===== src/rtl/pipeline_scoreboard.sv =====
// Hazard scoreboard for the in-order pipeline: tracks in-flight destination
// registers from EX (stage 0) to WB (stage DEPTH-1), raises a decode stall on
// unresolvable RAW hazards and picks a forwarding source per operand.
module pipeline_scoreboard #(
  parameter int DEPTH       = 3,
  parameter int REG_W       = 5,
  parameter int FWD_EN      = 1,
  parameter int ALU_READY   = 0,
  parameter int LOAD_READY  = 1,
  parameter int FLUSH_DEPTH = 1,
  parameter int CNT_W       = 32,
  localparam int FSEL_W     = $clog2(DEPTH + 1)
) (
  input  logic              i_clk,
  input  logic              i_reset,
  input  logic              i_id_valid,
  input  logic [REG_W-1:0]  i_rs1,
  input  logic [REG_W-1:0]  i_rs2,
  input  logic              i_rs1_used,
  input  logic              i_rs2_used,
  input  logic [REG_W-1:0]  i_rd,
  input  logic              i_rd_we,
  input  logic              i_is_load,
  input  logic              i_hold,
  input  logic              i_flush,
  output logic              o_stall,
  output logic [FSEL_W-1:0] o_fwd_sel_rs1,
  output logic [FSEL_W-1:0] o_fwd_sel_rs2,
  output logic [CNT_W-1:0]  o_stall_cnt,
  output logic [CNT_W-1:0]  o_flush_cnt
);

  // In-flight entries; index 0 is the youngest (EX), DEPTH-1 the oldest (WB).
  logic             ent_vld [DEPTH];
  logic [REG_W-1:0] ent_rd  [DEPTH];
  logic             ent_we  [DEPTH];
  logic             ent_ld  [DEPTH];
  logic             nxt_vld [DEPTH];

  logic hit1, hit2, ld1, ld2, hz1, hz2;
  int   idx1, idx2;

  // A match at stage idx is unresolvable when forwarding is absent or the
  // producer's result is not yet available at that stage.
  function automatic logic is_hazard(input logic hit, input logic ld, input int idx);
    if (!hit)        return 1'b0;
    if (FWD_EN == 0) return 1'b1;
    if (ld)          return (idx < LOAD_READY);
    return (idx < ALU_READY);
  endfunction

  // Stage k-1 is encoded as select k so that 0 always means the register file.
  function automatic logic [FSEL_W-1:0] fwd_sel(input logic hit, input int idx);
    return hit ? FSEL_W'(idx + 1) : '0;
  endfunction

  // Saturating increment: sticks at all-ones rather than wrapping.
  function automatic logic [CNT_W-1:0] sat_inc(input logic [CNT_W-1:0] c);
    return (&c) ? c : c + CNT_W'(1);
  endfunction

  // Find the youngest matching producer for each operand (scan old to young
  // so the lowest index wins); x0 and unread operands never match.
  always_comb begin
    hit1 = 1'b0; idx1 = 0; ld1 = 1'b0;
    hit2 = 1'b0; idx2 = 0; ld2 = 1'b0;
    for (int s = DEPTH - 1; s >= 0; s--) begin
      if (ent_vld[s] && ent_we[s] && (ent_rd[s] == i_rs1) && i_rs1_used &&
          i_id_valid && (i_rs1 != '0)) begin
        hit1 = 1'b1; idx1 = s; ld1 = ent_ld[s];
      end
      if (ent_vld[s] && ent_we[s] && (ent_rd[s] == i_rs2) && i_rs2_used &&
          i_id_valid && (i_rs2 != '0)) begin
        hit2 = 1'b1; idx2 = s; ld2 = ent_ld[s];
      end
    end
  end

  // Stall and forwarding selects are purely combinational from the entries.
  always_comb begin
    hz1           = is_hazard(hit1, ld1, idx1);
    hz2           = is_hazard(hit2, ld2, idx2);
    o_stall       = i_hold | hz1 | hz2;
    o_fwd_sel_rs1 = fwd_sel(hit1, idx1);
    o_fwd_sel_rs2 = fwd_sel(hit2, idx2);
  end

  // Next valid bits: shift unless held, then let a flush kill the youngest
  // FLUSH_DEPTH slots; a flushed cycle never inserts the decode instruction.
  always_comb begin
    for (int s = 0; s < DEPTH; s++) nxt_vld[s] = ent_vld[s];
    if (!i_hold) begin
      for (int s = DEPTH - 1; s >= 1; s--) nxt_vld[s] = ent_vld[s-1];
      nxt_vld[0] = i_id_valid & ~o_stall & ~i_flush;
    end
    if (i_flush) begin
      for (int s = 0; s < FLUSH_DEPTH && s < DEPTH; s++) nxt_vld[s] = 1'b0;
    end
  end

  // Valid bits and counters are control state and take the reset.
  always_ff @(posedge i_clk) begin
    if (i_reset) begin
      for (int s = 0; s < DEPTH; s++) ent_vld[s] <= 1'b0;
      o_stall_cnt <= '0;
      o_flush_cnt <= '0;
    end else begin
      for (int s = 0; s < DEPTH; s++) ent_vld[s] <= nxt_vld[s];
      if (o_stall && i_id_valid) o_stall_cnt <= sat_inc(o_stall_cnt);
      if (i_flush)               o_flush_cnt <= sat_inc(o_flush_cnt);
    end
  end

  // Entry payload shifts with the pipeline; it is qualified by ent_vld so it
  // needs no reset.
  always_ff @(posedge i_clk) begin
    if (!i_hold) begin
      for (int s = DEPTH - 1; s >= 1; s--) begin
        ent_rd[s] <= ent_rd[s-1];
        ent_we[s] <= ent_we[s-1];
        ent_ld[s] <= ent_ld[s-1];
      end
      ent_rd[0] <= i_rd;
      ent_we[0] <= i_rd_we;
      ent_ld[0] <= i_is_load;
    end
  end

endmodule


===== config.mk =====
export PLATFORM = ihp-sg13g2
export DESIGN_NAME = pipeline_scoreboard
export DESIGN_NICKNAME = d
export VERILOG_FILES = /design/src/rtl/pipeline_scoreboard.sv
export SDC_FILE = /design/constraint.sdc
export NUM_CORES = 1
export LEC_CHECK = 0
export ABC_AREA = 1
export BUFFER_PORTS_ARGS = -buffer_cell sg13g2_buf_4
export CORE_MARGIN = 30
export CORE_UTILIZATION = 55
export DETAILED_ROUTE_END_ITERATION = 10
export PLACE_DENSITY = 0.8
export SLEW_MARGIN = 20
export SYNTH_ARGS = -nofsm -noshare
export SYNTH_HDL_FRONTEND = slang
export SYNTH_SLANG_ARGS = --single-unit

===== constraint.sdc =====
create_clock -name i_clk -period 2.4 [get_ports i_clk]
set_input_delay 0.12 -clock i_clk [delete_from_list [all_inputs] [get_ports i_clk]]
set_output_delay 0.12 -clock i_clk [all_outputs]
set_load 0.05 [all_outputs]

==> impl_metrics.py, run 1 <==
metrics = {
    "run_status": {
        "status": "finished, violations left",
        "violations": "max-fanout violations, negative setup slack",
    },
    "final_layout": {
        "layout-drive-gt1-share": 0.196,
        "final-instance-count-excl-fill": 852,
        "final_util": 0.753,
        "layout.nets": 868,
        "area_growth_syn_to_layout_pct": 35.7,
        "fin_area_sq_um": 11700,
        "antennaDiodeCount": 0,
    },
    "die": {
        "die-area_sq_um": 34300,
        "rows": 33,
        "pin_count": 93,
        "core_sq_um": 15600,
        "dieHeight_microns": 185,
        "initial_core_util": 0.555,
        "tap_cells": 0,
        "dieWidth_microns": 185,
    },
    "critical_path": {
        "startpoint_type": "flip-flop",
        "critical_path_required_ns": 2.61,
        "reg2regPathDepth": 16,
        "end_kind": "flip-flop",
        "arrival_ns": 2.65,
        "path_class": "reg -> reg",
        "cp_max_fo": 8,
    },
    "synthesis": {
        "synth.yosys.seq_area_share": 0.488,
        "ys_ff_latch": 86,
        "ys.flop_type": "dfrbpq_1",
        "yosysWarnings": 5,
        "yosysMostFrequentCell": "nand2_1",
        "synthTopCellsByArea": "dfrbpq_1 (49%), nand2_1 (7.6%), nor2_1 (6.8%), inv_1 (4.8%), a21oi_1 (4.7%)",
        "ys_types": 28,
        "synth_top_area_share": 0.488,
        "synthTopCellsByCount": "nand2_1 (90), dfrbpq_1 (86), nor2_1 (81)",
        "syn-cell-area_sq_um": 8640,
        "synth_area_per_cell_sq_um": 14.4,
        "syn_inst": 599,
        "synth_largest_area_cell": "dfrbpq_1",
    },
    "global_routing": {
        "grt_pass1_vias": 4402,
        "grt_usage": 0.0696,
        "grt_overflow": 0,
        "grt_max_degree": 17,
        "antenna_found_initial": 0,
        "grt_first_pass_wirelength_microns": 27700,
    },
    "pwr": {
        "peakVddDrop_mv": 6.55,
        "p_leak_nw": 311,
        "power-per-cell-area_nw_per_um2": 266,
    },
    "cts": {
        "cts_buffers": 17,
        "cts.sinks": 86,
        "clk_latency_ns": 0.33,
        "cts.htree.levels": 4,
        "cts_tree": "built",
        "clkTransAtPathRegs_ns": 0.04,
        "clockRootBuffer": "buf_4",
        "clk_path_buf_depth": 2,
    },
    "routing": {
        "drt_iter0_drc": 266,
        "dr.pass1.iters": 4,
        "viasPerCell": 5.33,
        "routed_wl_microns": 18700,
        "wire_per_inst_microns": 21.9,
        "num_vias": 4543,
        "drcViolationCount": 0,
        "antenna_left": 0,
    },
    "placed_design": {
        "dpl-instance-area_sq_um": 10600,
        "dp.cells": 785,
        "dpl.hpwl_microns": 14400,
        "place_congestion": 0.520,
        "portBuffers": 92,
    },
    "sta": {
        "worst_pin_slew_ns": 0.241,
        "finalWorstPathRequiredPeriod_ns": 2.43,
        "final-max-slew-violation-count": 0,
        "setup_viol": 7,
        "period_share": 1.01,
        "drv_fanout": 1,
        "tns_ns": -0.113,
        "fin_skew_ns": 0.00460,
        "max_freq_mhz": 411,
        "worst_slack_ns": -0.0343,
        "rsz0062_at_grt": "yes",
        "relSlewSlack": 0.904,
        "hold_viol_final": 0,
    },
    "hold_path": {
        "min_delay_path_depth": 5,
        "worst_hold_path_type": "in -> reg",
    },
    "job": {
        "cap_violations": 0,
    },
}
## layout make-up
type,instances,area [sq um]
clock buffers,17,392
clock inverters,10,54.4
inverters,76,414
fillers,728,3840
repair buffers,162,2080
tie cells,86,624
multi-input cells,415,3940
flip-flops and latches,86,4220
## kinds of logic after synthesis
| group | after synthesis | share of synthesized area |
|---|---|---|
| other cells | 1 | 0.000840 |
| xor+xnor | 28 | 0.0470 |
| buf+inv | 97 | 0.0714 |
| mux | 6 | 0.0126 |
| flops | 86 | 0.488 |
| simple gates | 313 | 0.307 |
| compound gates | 68 | 0.0735 |
## cells in the final DEF (no fill, tap or decap)
| master | netlist | routed |
|---|---|---|
| buf_4 | 2 | 94 |
| inv_1 | 76 | 86 |
| tiehi | 1 | 86 |
| dfrbpq_1 | 86 | 82 |
| nor2_1 | 81 | 79 |
| nand2_1 | 90 | 76 |
| buf_1 | 15 | 52 |
| a21oi_1 | 45 | 41 |
| nand3_1 | 33 | 33 |
| nor2b_1 | 31 | 28 |
| nor3_1 | 33 | 27 |
| buf_8 | 2 | 20 |
| nand2_2 | 5 | 19 |
| o21ai_1 | 15 | 15 |
| nor3_2 | 9 | 15 |
| xor2_1 | 14 | 14 |
| xnor2_1 | 14 | 14 |
| nand4_1 | 13 | 13 |
| dlygate4sd3_1 | 0 | 10 |
| nand2b_1 | 8 | 8 |
| a22oi_1 | 6 | 6 |
| mux2_1 | 6 | 6 |
| nor4_1 | 5 | 5 |
| nor2_2 | 2 | 4 |
| a21oi_2 | 0 | 4 |
| dfrbpq_2 | 0 | 4 |
| nor2b_2 | 0 | 3 |
| a21o_1 | 2 | 2 |
| buf_16 | 0 | 2 |
| and3_1 | 1 | 1 |
| nand2b_2 | 1 | 1 |
| nand3b_1 | 1 | 1 |
| buf_2 | 2 | 1 |
## worst max-delay path, stage by stage (launching register included)
cell and delay [ns]:
dfrbpq_2 0.20, nand3_1 0.11, nor3_2 0.15, nand4_1 0.19
nor3_2 0.16, nand4_1 0.18, nor3_2 0.19, nand3_1 0.16
nor3_2 0.15, nand3_1 0.12, nor3_2 0.12, nand3_1 0.15
buf_8 0.14, buf_8 0.08, nand3_1 0.06, nand2_1 0.07
nor2_1 0.07
## power by group
group	internal (mW)	switching (mW)	total, mW
Combinational	0.0936	0.122	0.216
Sequential	1.98	0.0285	2.01
Clock	0.515	0.374	0.889
## through the flow
step                      worst slack [ns]  hold slack [ns]  power [mW]
final                              -0.0343           0.0908        3.12
after floorplan                      0.158            0.227        2.15
after global routing                -0.247           0.0823        3.20
after global placement              0.0607            0.280        2.22
after CTS                          0.00491           0.0724        3.12
after detailed placement            0.0144            0.286        2.23
## per-layer routing
metal / GRT usage / share of wire / wire length [microns]
Metal2: 0.186 / 0.57 / 10600
Metal3: 0.101 / 0.40 / 7460
Metal5: 0 / 0 / 0
Metal4: 0.00143 / 0.034 / 640
## sequential cells by signal, summed over array words and instances (netlist names)
signal / cells
ent_rd: 15
o_flush_cnt: 32
ent_ld: 1
ent_we: 3
o_stall_cnt: 32
ent_vld: 3
## path summary, 6_finish.rpt
| path | startpoint | endpoint | slack, ns |
|---|---|---|---|
| setup / recovery | o_flush_cnt[1] | o_flush_cnt[29] | -0.03 |
| hold reg to reg | ent_we[0][2] | ent_we[0][2] | 0.30 |
| setup reg to reg | o_flush_cnt[1] | o_flush_cnt[29] | -0.03 |
| hold / removal | i_id_valid | ent_vld[0][0] | 0.09 |
## repair_timing
action | CTS | global route
hold buffers | 10 | 0
setup buffers | 0 | 30
gates resized for setup | 0 | 48
hold endpoints to repair | 11 | 0
setup endpoints to repair | 0 | 61
Power figures use the tool's default switching activity.
==> run 2: changes to the inputs <==
- CTS_BUF_LIST: not set -> sg13g2_buf_16
- clock period: 2.4 -> 2.7 ns (I/O delays scaled with it)
==> run 2 against run 1 <==
  * Critical endpoint is now o_flush_cnt[28]
  * Critical path type unchanged
  * Setup slack better by 0.23 ns
  * The run ends with max-fanout violations unresolved
  * Clock-buffer cell count unchanged
  * Power rose by 5.5%
==> impl_metrics.py, run 2 (same netlist as run 1, synthesis figures left out) <==
metrics = {
    "final_layout": {
        "layout_common_cells": "buf_4 (93), nand2_1 (90), inv_1 (86), tiehi (86), dfrbpq_1 (85)",
        "layout-drive-gt1-share": 0.162,
        "reg_top3": "o_flush_cnt x32, o_stall_cnt x32, ent_rd x15",
        "final-instance-count-excl-fill": 815,
        "final_common_cell": "buf_4",
        "fin_area_sq_um": 11500,
        "area_growth_syn_to_layout_pct": 32.9,
        "antennaDiodeCount": 0,
        "layout.nets": 831,
    },
    "routing": {
        "drt-metal2-wl_microns": 9990,
        "wire_per_inst_microns": 22.0,
        "routed-wl-metal3_microns": 7280,
        "num_vias": 4447,
        "drt_iter0_drc": 220,
        "drcViolationCount": 0,
        "routed_wl_microns": 17900,
        "viasPerCell": 5.46,
        "antenna_left": 0,
        "dr.pass1.iters": 4,
        "wl_metal4_microns": 678,
    },
    "sta": {
        "drv_fanout": 1,
        "relSlewSlack": 0.894,
        "final-max-slew-violation-count": 0,
        "fin_skew_ns": 0.00505,
        "hold_viol_final": 0,
        "tns_ns": 0,
        "max_freq_mhz": 399,
        "setup_viol": 0,
        "finalWorstPathRequiredPeriod_ns": 2.51,
        "worst_slack_ns": 0.194,
        "period_share": 0.928,
        "worst_pin_slew_ns": 0.265,
    },
    "critical_path": {
        "path_class": "reg -> reg",
        "r2r_end": "o_flush_cnt[28]",
        "end_kind": "flip-flop",
        "startpoint_type": "flip-flop",
        "startpoint": "o_flush_cnt[1]",
        "cp_max_fo": 8,
        "reg2regPathDepth": 16,
        "critical_path_required_ns": 2.79,
        "arrival_ns": 2.59,
        "r2r-start": "o_flush_cnt[1]",
        "rrSetupSlack_ns": 0.19,
    },
    "placed_design": {
        "place_congestion": 0.521,
        "dpl-instance-area_sq_um": 10600,
        "dp.cells": 783,
        "pre_cts_ws_ns": 0.188,
        "portBuffers": 92,
        "dpl.hpwl_microns": 14600,
    },
    "die": {
        "die-area_sq_um": 34300,
        "pin_count": 93,
        "tap_cells": 0,
        "dieHeight_microns": 185,
        "initial_core_util": 0.555,
        "dieWidth_microns": 185,
        "rows": 33,
        "core_sq_um": 15600,
    },
    "cts": {
        "clkTransAtPathRegs_ns": 0.02,
        "cts.sinks": 86,
        "hold_buffers": 0,
        "cts_buffers": 17,
        "clockRootBuffer": "buf_16",
        "clk_path_buf_depth": 2,
        "clk_latency_ns": 0.21,
        "cts.htree.levels": 4,
        "cts_tree": "built",
    },
    "global_routing": {
        "grt_max_degree": 17,
        "grt_overflow": 0,
        "grt_first_pass_wirelength_microns": 28700,
        "grt_pass1_vias": 4417,
        "grt_usage": 0.0719,
        "antenna_found_initial": 0,
    },
    "pwr": {
        "power-per-cell-area_nw_per_um2": 286,
        "p_leak_nw": 336,
        "peakVddDrop_mv": 7.40,
        "total_power_mw": 3.29,
    },
    "hold_path": {
        "min_delay_path_depth": 2,
        "worst_hold_path_type": "in -> reg",
        "hold_end": "o_stall_cnt[22]",
        "hold_start": "i_reset",
    },
    "run_status": {
        "status": "finished, violations left",
        "violations": "max-fanout violations",
    },
    "job": {
        "cap_violations": 0,
    },
}
[run 2: cell count changes in the layout (fill, tap and decap cells not counted), sizes merged]
cell         delta
buf            -27
dlygate4sd3    -10
[run 2: worst max-delay path: stages, from the launching register on]
cell and delay [ns]:
dfrbpq_1 0.23, nand3_1 0.19, nor3_2 0.13, nand4_1 0.18
nor3_2 0.13, nand4_1 0.22, nor3_2 0.20, nand3_1 0.17
nor3_2 0.12, nand3_1 0.11, nor3_2 0.10, nand3_1 0.14
buf_4 0.14, buf_2 0.12, nand3_1 0.06, nand2_1 0.07
nor2_1 0.08
[run 2: area by class of cell]
type / count / area, sq um
clock buffers: 17 / 771
clock inverters: 10 / 54.4
fillers: 706 / 4080
inverters: 76 / 414
multi-input cells: 415 / 3800
flip-flops and latches: 86 / 4210
tie cells: 86 / 624
repair buffers: 125 / 1600
[run 2: what timing repair did]
action,4_1_cts,5_1_grt
resized for setup,0,5
setup endpoints to repair,0,20
setup buffers,0,5
[run 2: how the worst max path moves through the flow]
stage                      endpoint  slack, ns
finish              o_flush_cnt[28]       0.19
floorplan           o_flush_cnt[23]       0.46
global route        o_flush_cnt[13]      -0.04
CTS                 o_flush_cnt[28]       0.14
detailed placement  o_flush_cnt[13]       0.19
global placement    o_flush_cnt[13]       0.38
[run 2: power by group]
| part | switching [mW] | internal (mW) |
|---|---|---|
| sequential | 0.0272 | 1.77 |
| combinational | 0.101 | 0.0735 |
| clock | 0.402 | 0.919 |
[run 2: stage by stage]
step / hold WS (ns) / utilization
2_1_floorplan: 0.242 / -
3_3_place_gp: 0.282 / 0.682
3_5_place_dp: 0.296 / 0.682
4_1_cts: 0.0704 / 0.735
5_1_grt: 0.0723 / 0.738
6_report: 0.0851 / 0.738
[run 2: metal layers]
layer / vias up / part of all wire / track usage
Metal1: 2343 / - / -
Metal2: 1958 / 0.56 / 0.194
Metal3: 146 / 0.41 / 0.103
Metal4: 0 / 0.038 / 0
Metal5: - / 0 / 0
==> run 3: changes to the inputs <==
- PLACE_DENSITY: 0.8 -> not set
- PLACE_DENSITY_LB_ADDON: not set -> 0.12
==> run 3 against run 2 <==
  * The run still ends with max-fanout violations unresolved
  * Routed wire length down 0.72%
  * Global-route usage down 0.13 points
  * Largest cell class unchanged
  * Register-to-register slack about the same
  * Sequential share of layout area up 0.060 points
  * Utilization down 0.15 points
  * Non-clock buffer count down 2
  * Power up 0.24%
  * Highest routed layer unchanged
  * Critical path depth up 2
  * Design area down 0.21%
  * Via count down 2.3%
  * Critical path type unchanged
  * Hold slack better by 0.00070 ns
  * Clock skew up 0.00098 ns
==> impl_metrics.py, run 3 (same netlist as run 1, synthesis figures left out) <==
metrics = {
    "sta": {
        "worst_pin_slew_ns": 0.238,
        "drv_fanout": 1,
        "tns_ns": 0,
        "worst_slack_ns": 0.201,
        "setup_viol": 0,
        "final-max-slew-violation-count": 0,
        "finalWorstPathRequiredPeriod_ns": 2.50,
        "period_share": 0.925,
        "max_freq_mhz": 400,
        "fin_skew_ns": 0.00603,
        "hold_viol_final": 0,
        "relSlewSlack": 0.905,
    },
    "routing": {
        "drt_iter0_drc": 220,
        "dr.pass1.iters": 4,
        "antenna_left": 0,
        "num_vias": 4343,
        "drcViolationCount": 0,
        "routed_wl_microns": 17800,
        "viasPerCell": 5.34,
        "wire_per_inst_microns": 21.9,
    },
    "cts": {
        "clkTransAtPathRegs_ns": 0.03,
        "clockRootBuffer": "buf_16",
        "cts_tree": "built",
        "hold_buffers": 0,
        "clk_path_buf_depth": 2,
        "cts.htree.levels": 4,
        "cts.sinks": 86,
        "cts_buffers": 17,
        "clk_latency_ns": 0.21,
    },
    "pwr": {
        "sw_frac_of_total": 0.164,
        "peakVddDrop_mv": 7.79,
        "seq_power_share": 0.544,
        "p_leak_nw": 331,
        "internal-power_mw": 2.76,
        "p_clk_frac": 0.403,
        "power-per-cell-area_nw_per_um2": 288,
        "p_switching_mw": 0.540,
        "p_comb_frac": 0.052,
    },
    "critical_path": {
        "reg2regPathDepth": 18,
        "rrSetupSlack_ns": 0.20,
        "path_class": "reg -> reg",
        "critical_path_required_ns": 2.80,
        "cpMostUsedCell": "nor3_2",
        "end_kind": "flip-flop",
        "cp_slowest_cell": "dfrbpq_1",
        "slowest_delay_ns": 0.24,
        "startpoint_type": "flip-flop",
        "arrival_ns": 2.60,
        "r2r_end": "o_flush_cnt[18]",
        "r2r-start": "o_flush_cnt[0]",
        "crit_chain": "nand3_1 -> buf_4 -> nor3_2 -> nand4_1 -> nor3_2 -> nand4_1 -> buf_2 -> nor3_2 -> nand3_1 -> nor3_2 -> nand3_1 -> nor3_2 -> nand3_1 -> buf_2 -> buf_1 -> nand2_1 -> nand2_1 -> nor2b_1",
        "cp_max_fo": 8,
    },
    "final_layout": {
        "final_util": 0.736,
        "layout-drive-gt1-share": 0.162,
        "antennaDiodeCount": 0,
        "area_growth_syn_to_layout_pct": 32.7,
        "layout.nets": 829,
        "layout_common_cells": "buf_4 (93), nand2_1 (90), inv_1 (86), dfrbpq_1 (86), tiehi (86)",
        "fillers": 724,
        "reg_top3": "o_flush_cnt x32, o_stall_cnt x32, ent_rd x15",
        "final_common_cell": "buf_4",
    },
    "run_status": {
        "status": "finished, violations left",
        "violations": "max-fanout violations",
    },
    "global_routing": {
        "grt_usage": 0.0706,
        "antenna_found_initial": 0,
        "grt_overflow": 0,
        "grt_first_pass_wirelength_microns": 28100,
        "grt_max_degree": 17,
        "grt_pass1_vias": 4358,
    },
    "die": {
        "dieHeight_microns": 185,
        "rows": 33,
        "die-area_sq_um": 34300,
        "core_sq_um": 15600,
        "tap_cells": 0,
        "dieWidth_microns": 185,
        "pin_count": 93,
        "initial_core_util": 0.555,
    },
    "hold_path": {
        "min_delay_path_depth": 2,
        "hold_start": "i_reset",
        "worst_hold_path_type": "in -> reg",
        "hold_end": "o_stall_cnt[21]",
    },
    "placed_design": {
        "dpl.hpwl_microns": 14400,
        "pre_cts_ws_ns": 0.150,
        "portBuffers": 92,
        "place_congestion": 0.512,
    },
    "job": {
        "cap_violations": 0,
    },
}
## run 3: how the worst max path moves through the flow
stage                         from         endpoint  slack (ns)  cells after the start
finish              o_flush_cnt[0]  o_flush_cnt[18]        0.20                     18
global placement    o_stall_cnt[2]  o_stall_cnt[15]        0.36                     16
floorplan           o_flush_cnt[0]  o_flush_cnt[23]        0.46                     16
detailed placement  o_flush_cnt[0]   o_flush_cnt[5]        0.15                     16
CTS                 o_flush_cnt[0]   o_flush_cnt[5]        0.11                     16
global route        o_flush_cnt[0]  o_flush_cnt[18]       -0.03                     18
## run 3: power by group through the flow
stage	clock [mW]	combinational [mW]	sequential, mW
floorplan	0	0.103	1.81
global placement	0	0.165	1.81
detailed placement	0	0.170	1.81
CTS	1.35	0.171	1.79
global route	1.39	0.193	1.80
finish	1.33	0.173	1.79
## run 3: critical path, delay by kind of cell, from the launching register on
family	cells	cell delay, ns
buf+inv	4	0.52
flops	1	0.24
simple gates	14	1.62
## run 3: layer usage
layer,wire (microns),share of wire,global-route usage,vias up
Metal3,7570,0.42,0.108,115
Metal1,-,-,-,2324
Metal4,668,0.037,0.00378,0
Metal5,0,0,0,-
Metal2,9580,0.54,0.179,1904
## run 3: area by class of cell
cell class              count  area (sq um)  area share
repair buffers            123          1570       0.137
multi-input cells         415          3810       0.332
tie cells                  86           624      0.0545
flip-flops and latches     86          4210       0.368
clock inverters            10          54.4     0.00475
inverters                  76           414      0.0361
clock buffers              17           771      0.0673
## run 3: per-stage QoR
step | hold WS (ns) | cell area [sq um] | std cells | power, mW
floorplan | 0.242 | 9260 | 684 | 1.91
global placement | 0.286 | 10600 | 781 | 1.97
detailed placement | 0.283 | 10600 | 781 | 1.98
global route | 0.0750 | 11500 | 813 | 3.38
CTS | 0.0681 | 11400 | 808 | 3.31
finish | 0.0858 | 11500 | 813 | 3.30
## run 3: repair_timing
action / CTS / global route
setup buffers: 0 / 5
resized for setup: 0 / 3
endpoints found under the hold margin: 0 / 0
endpoints found under the setup margin: 0 / 35
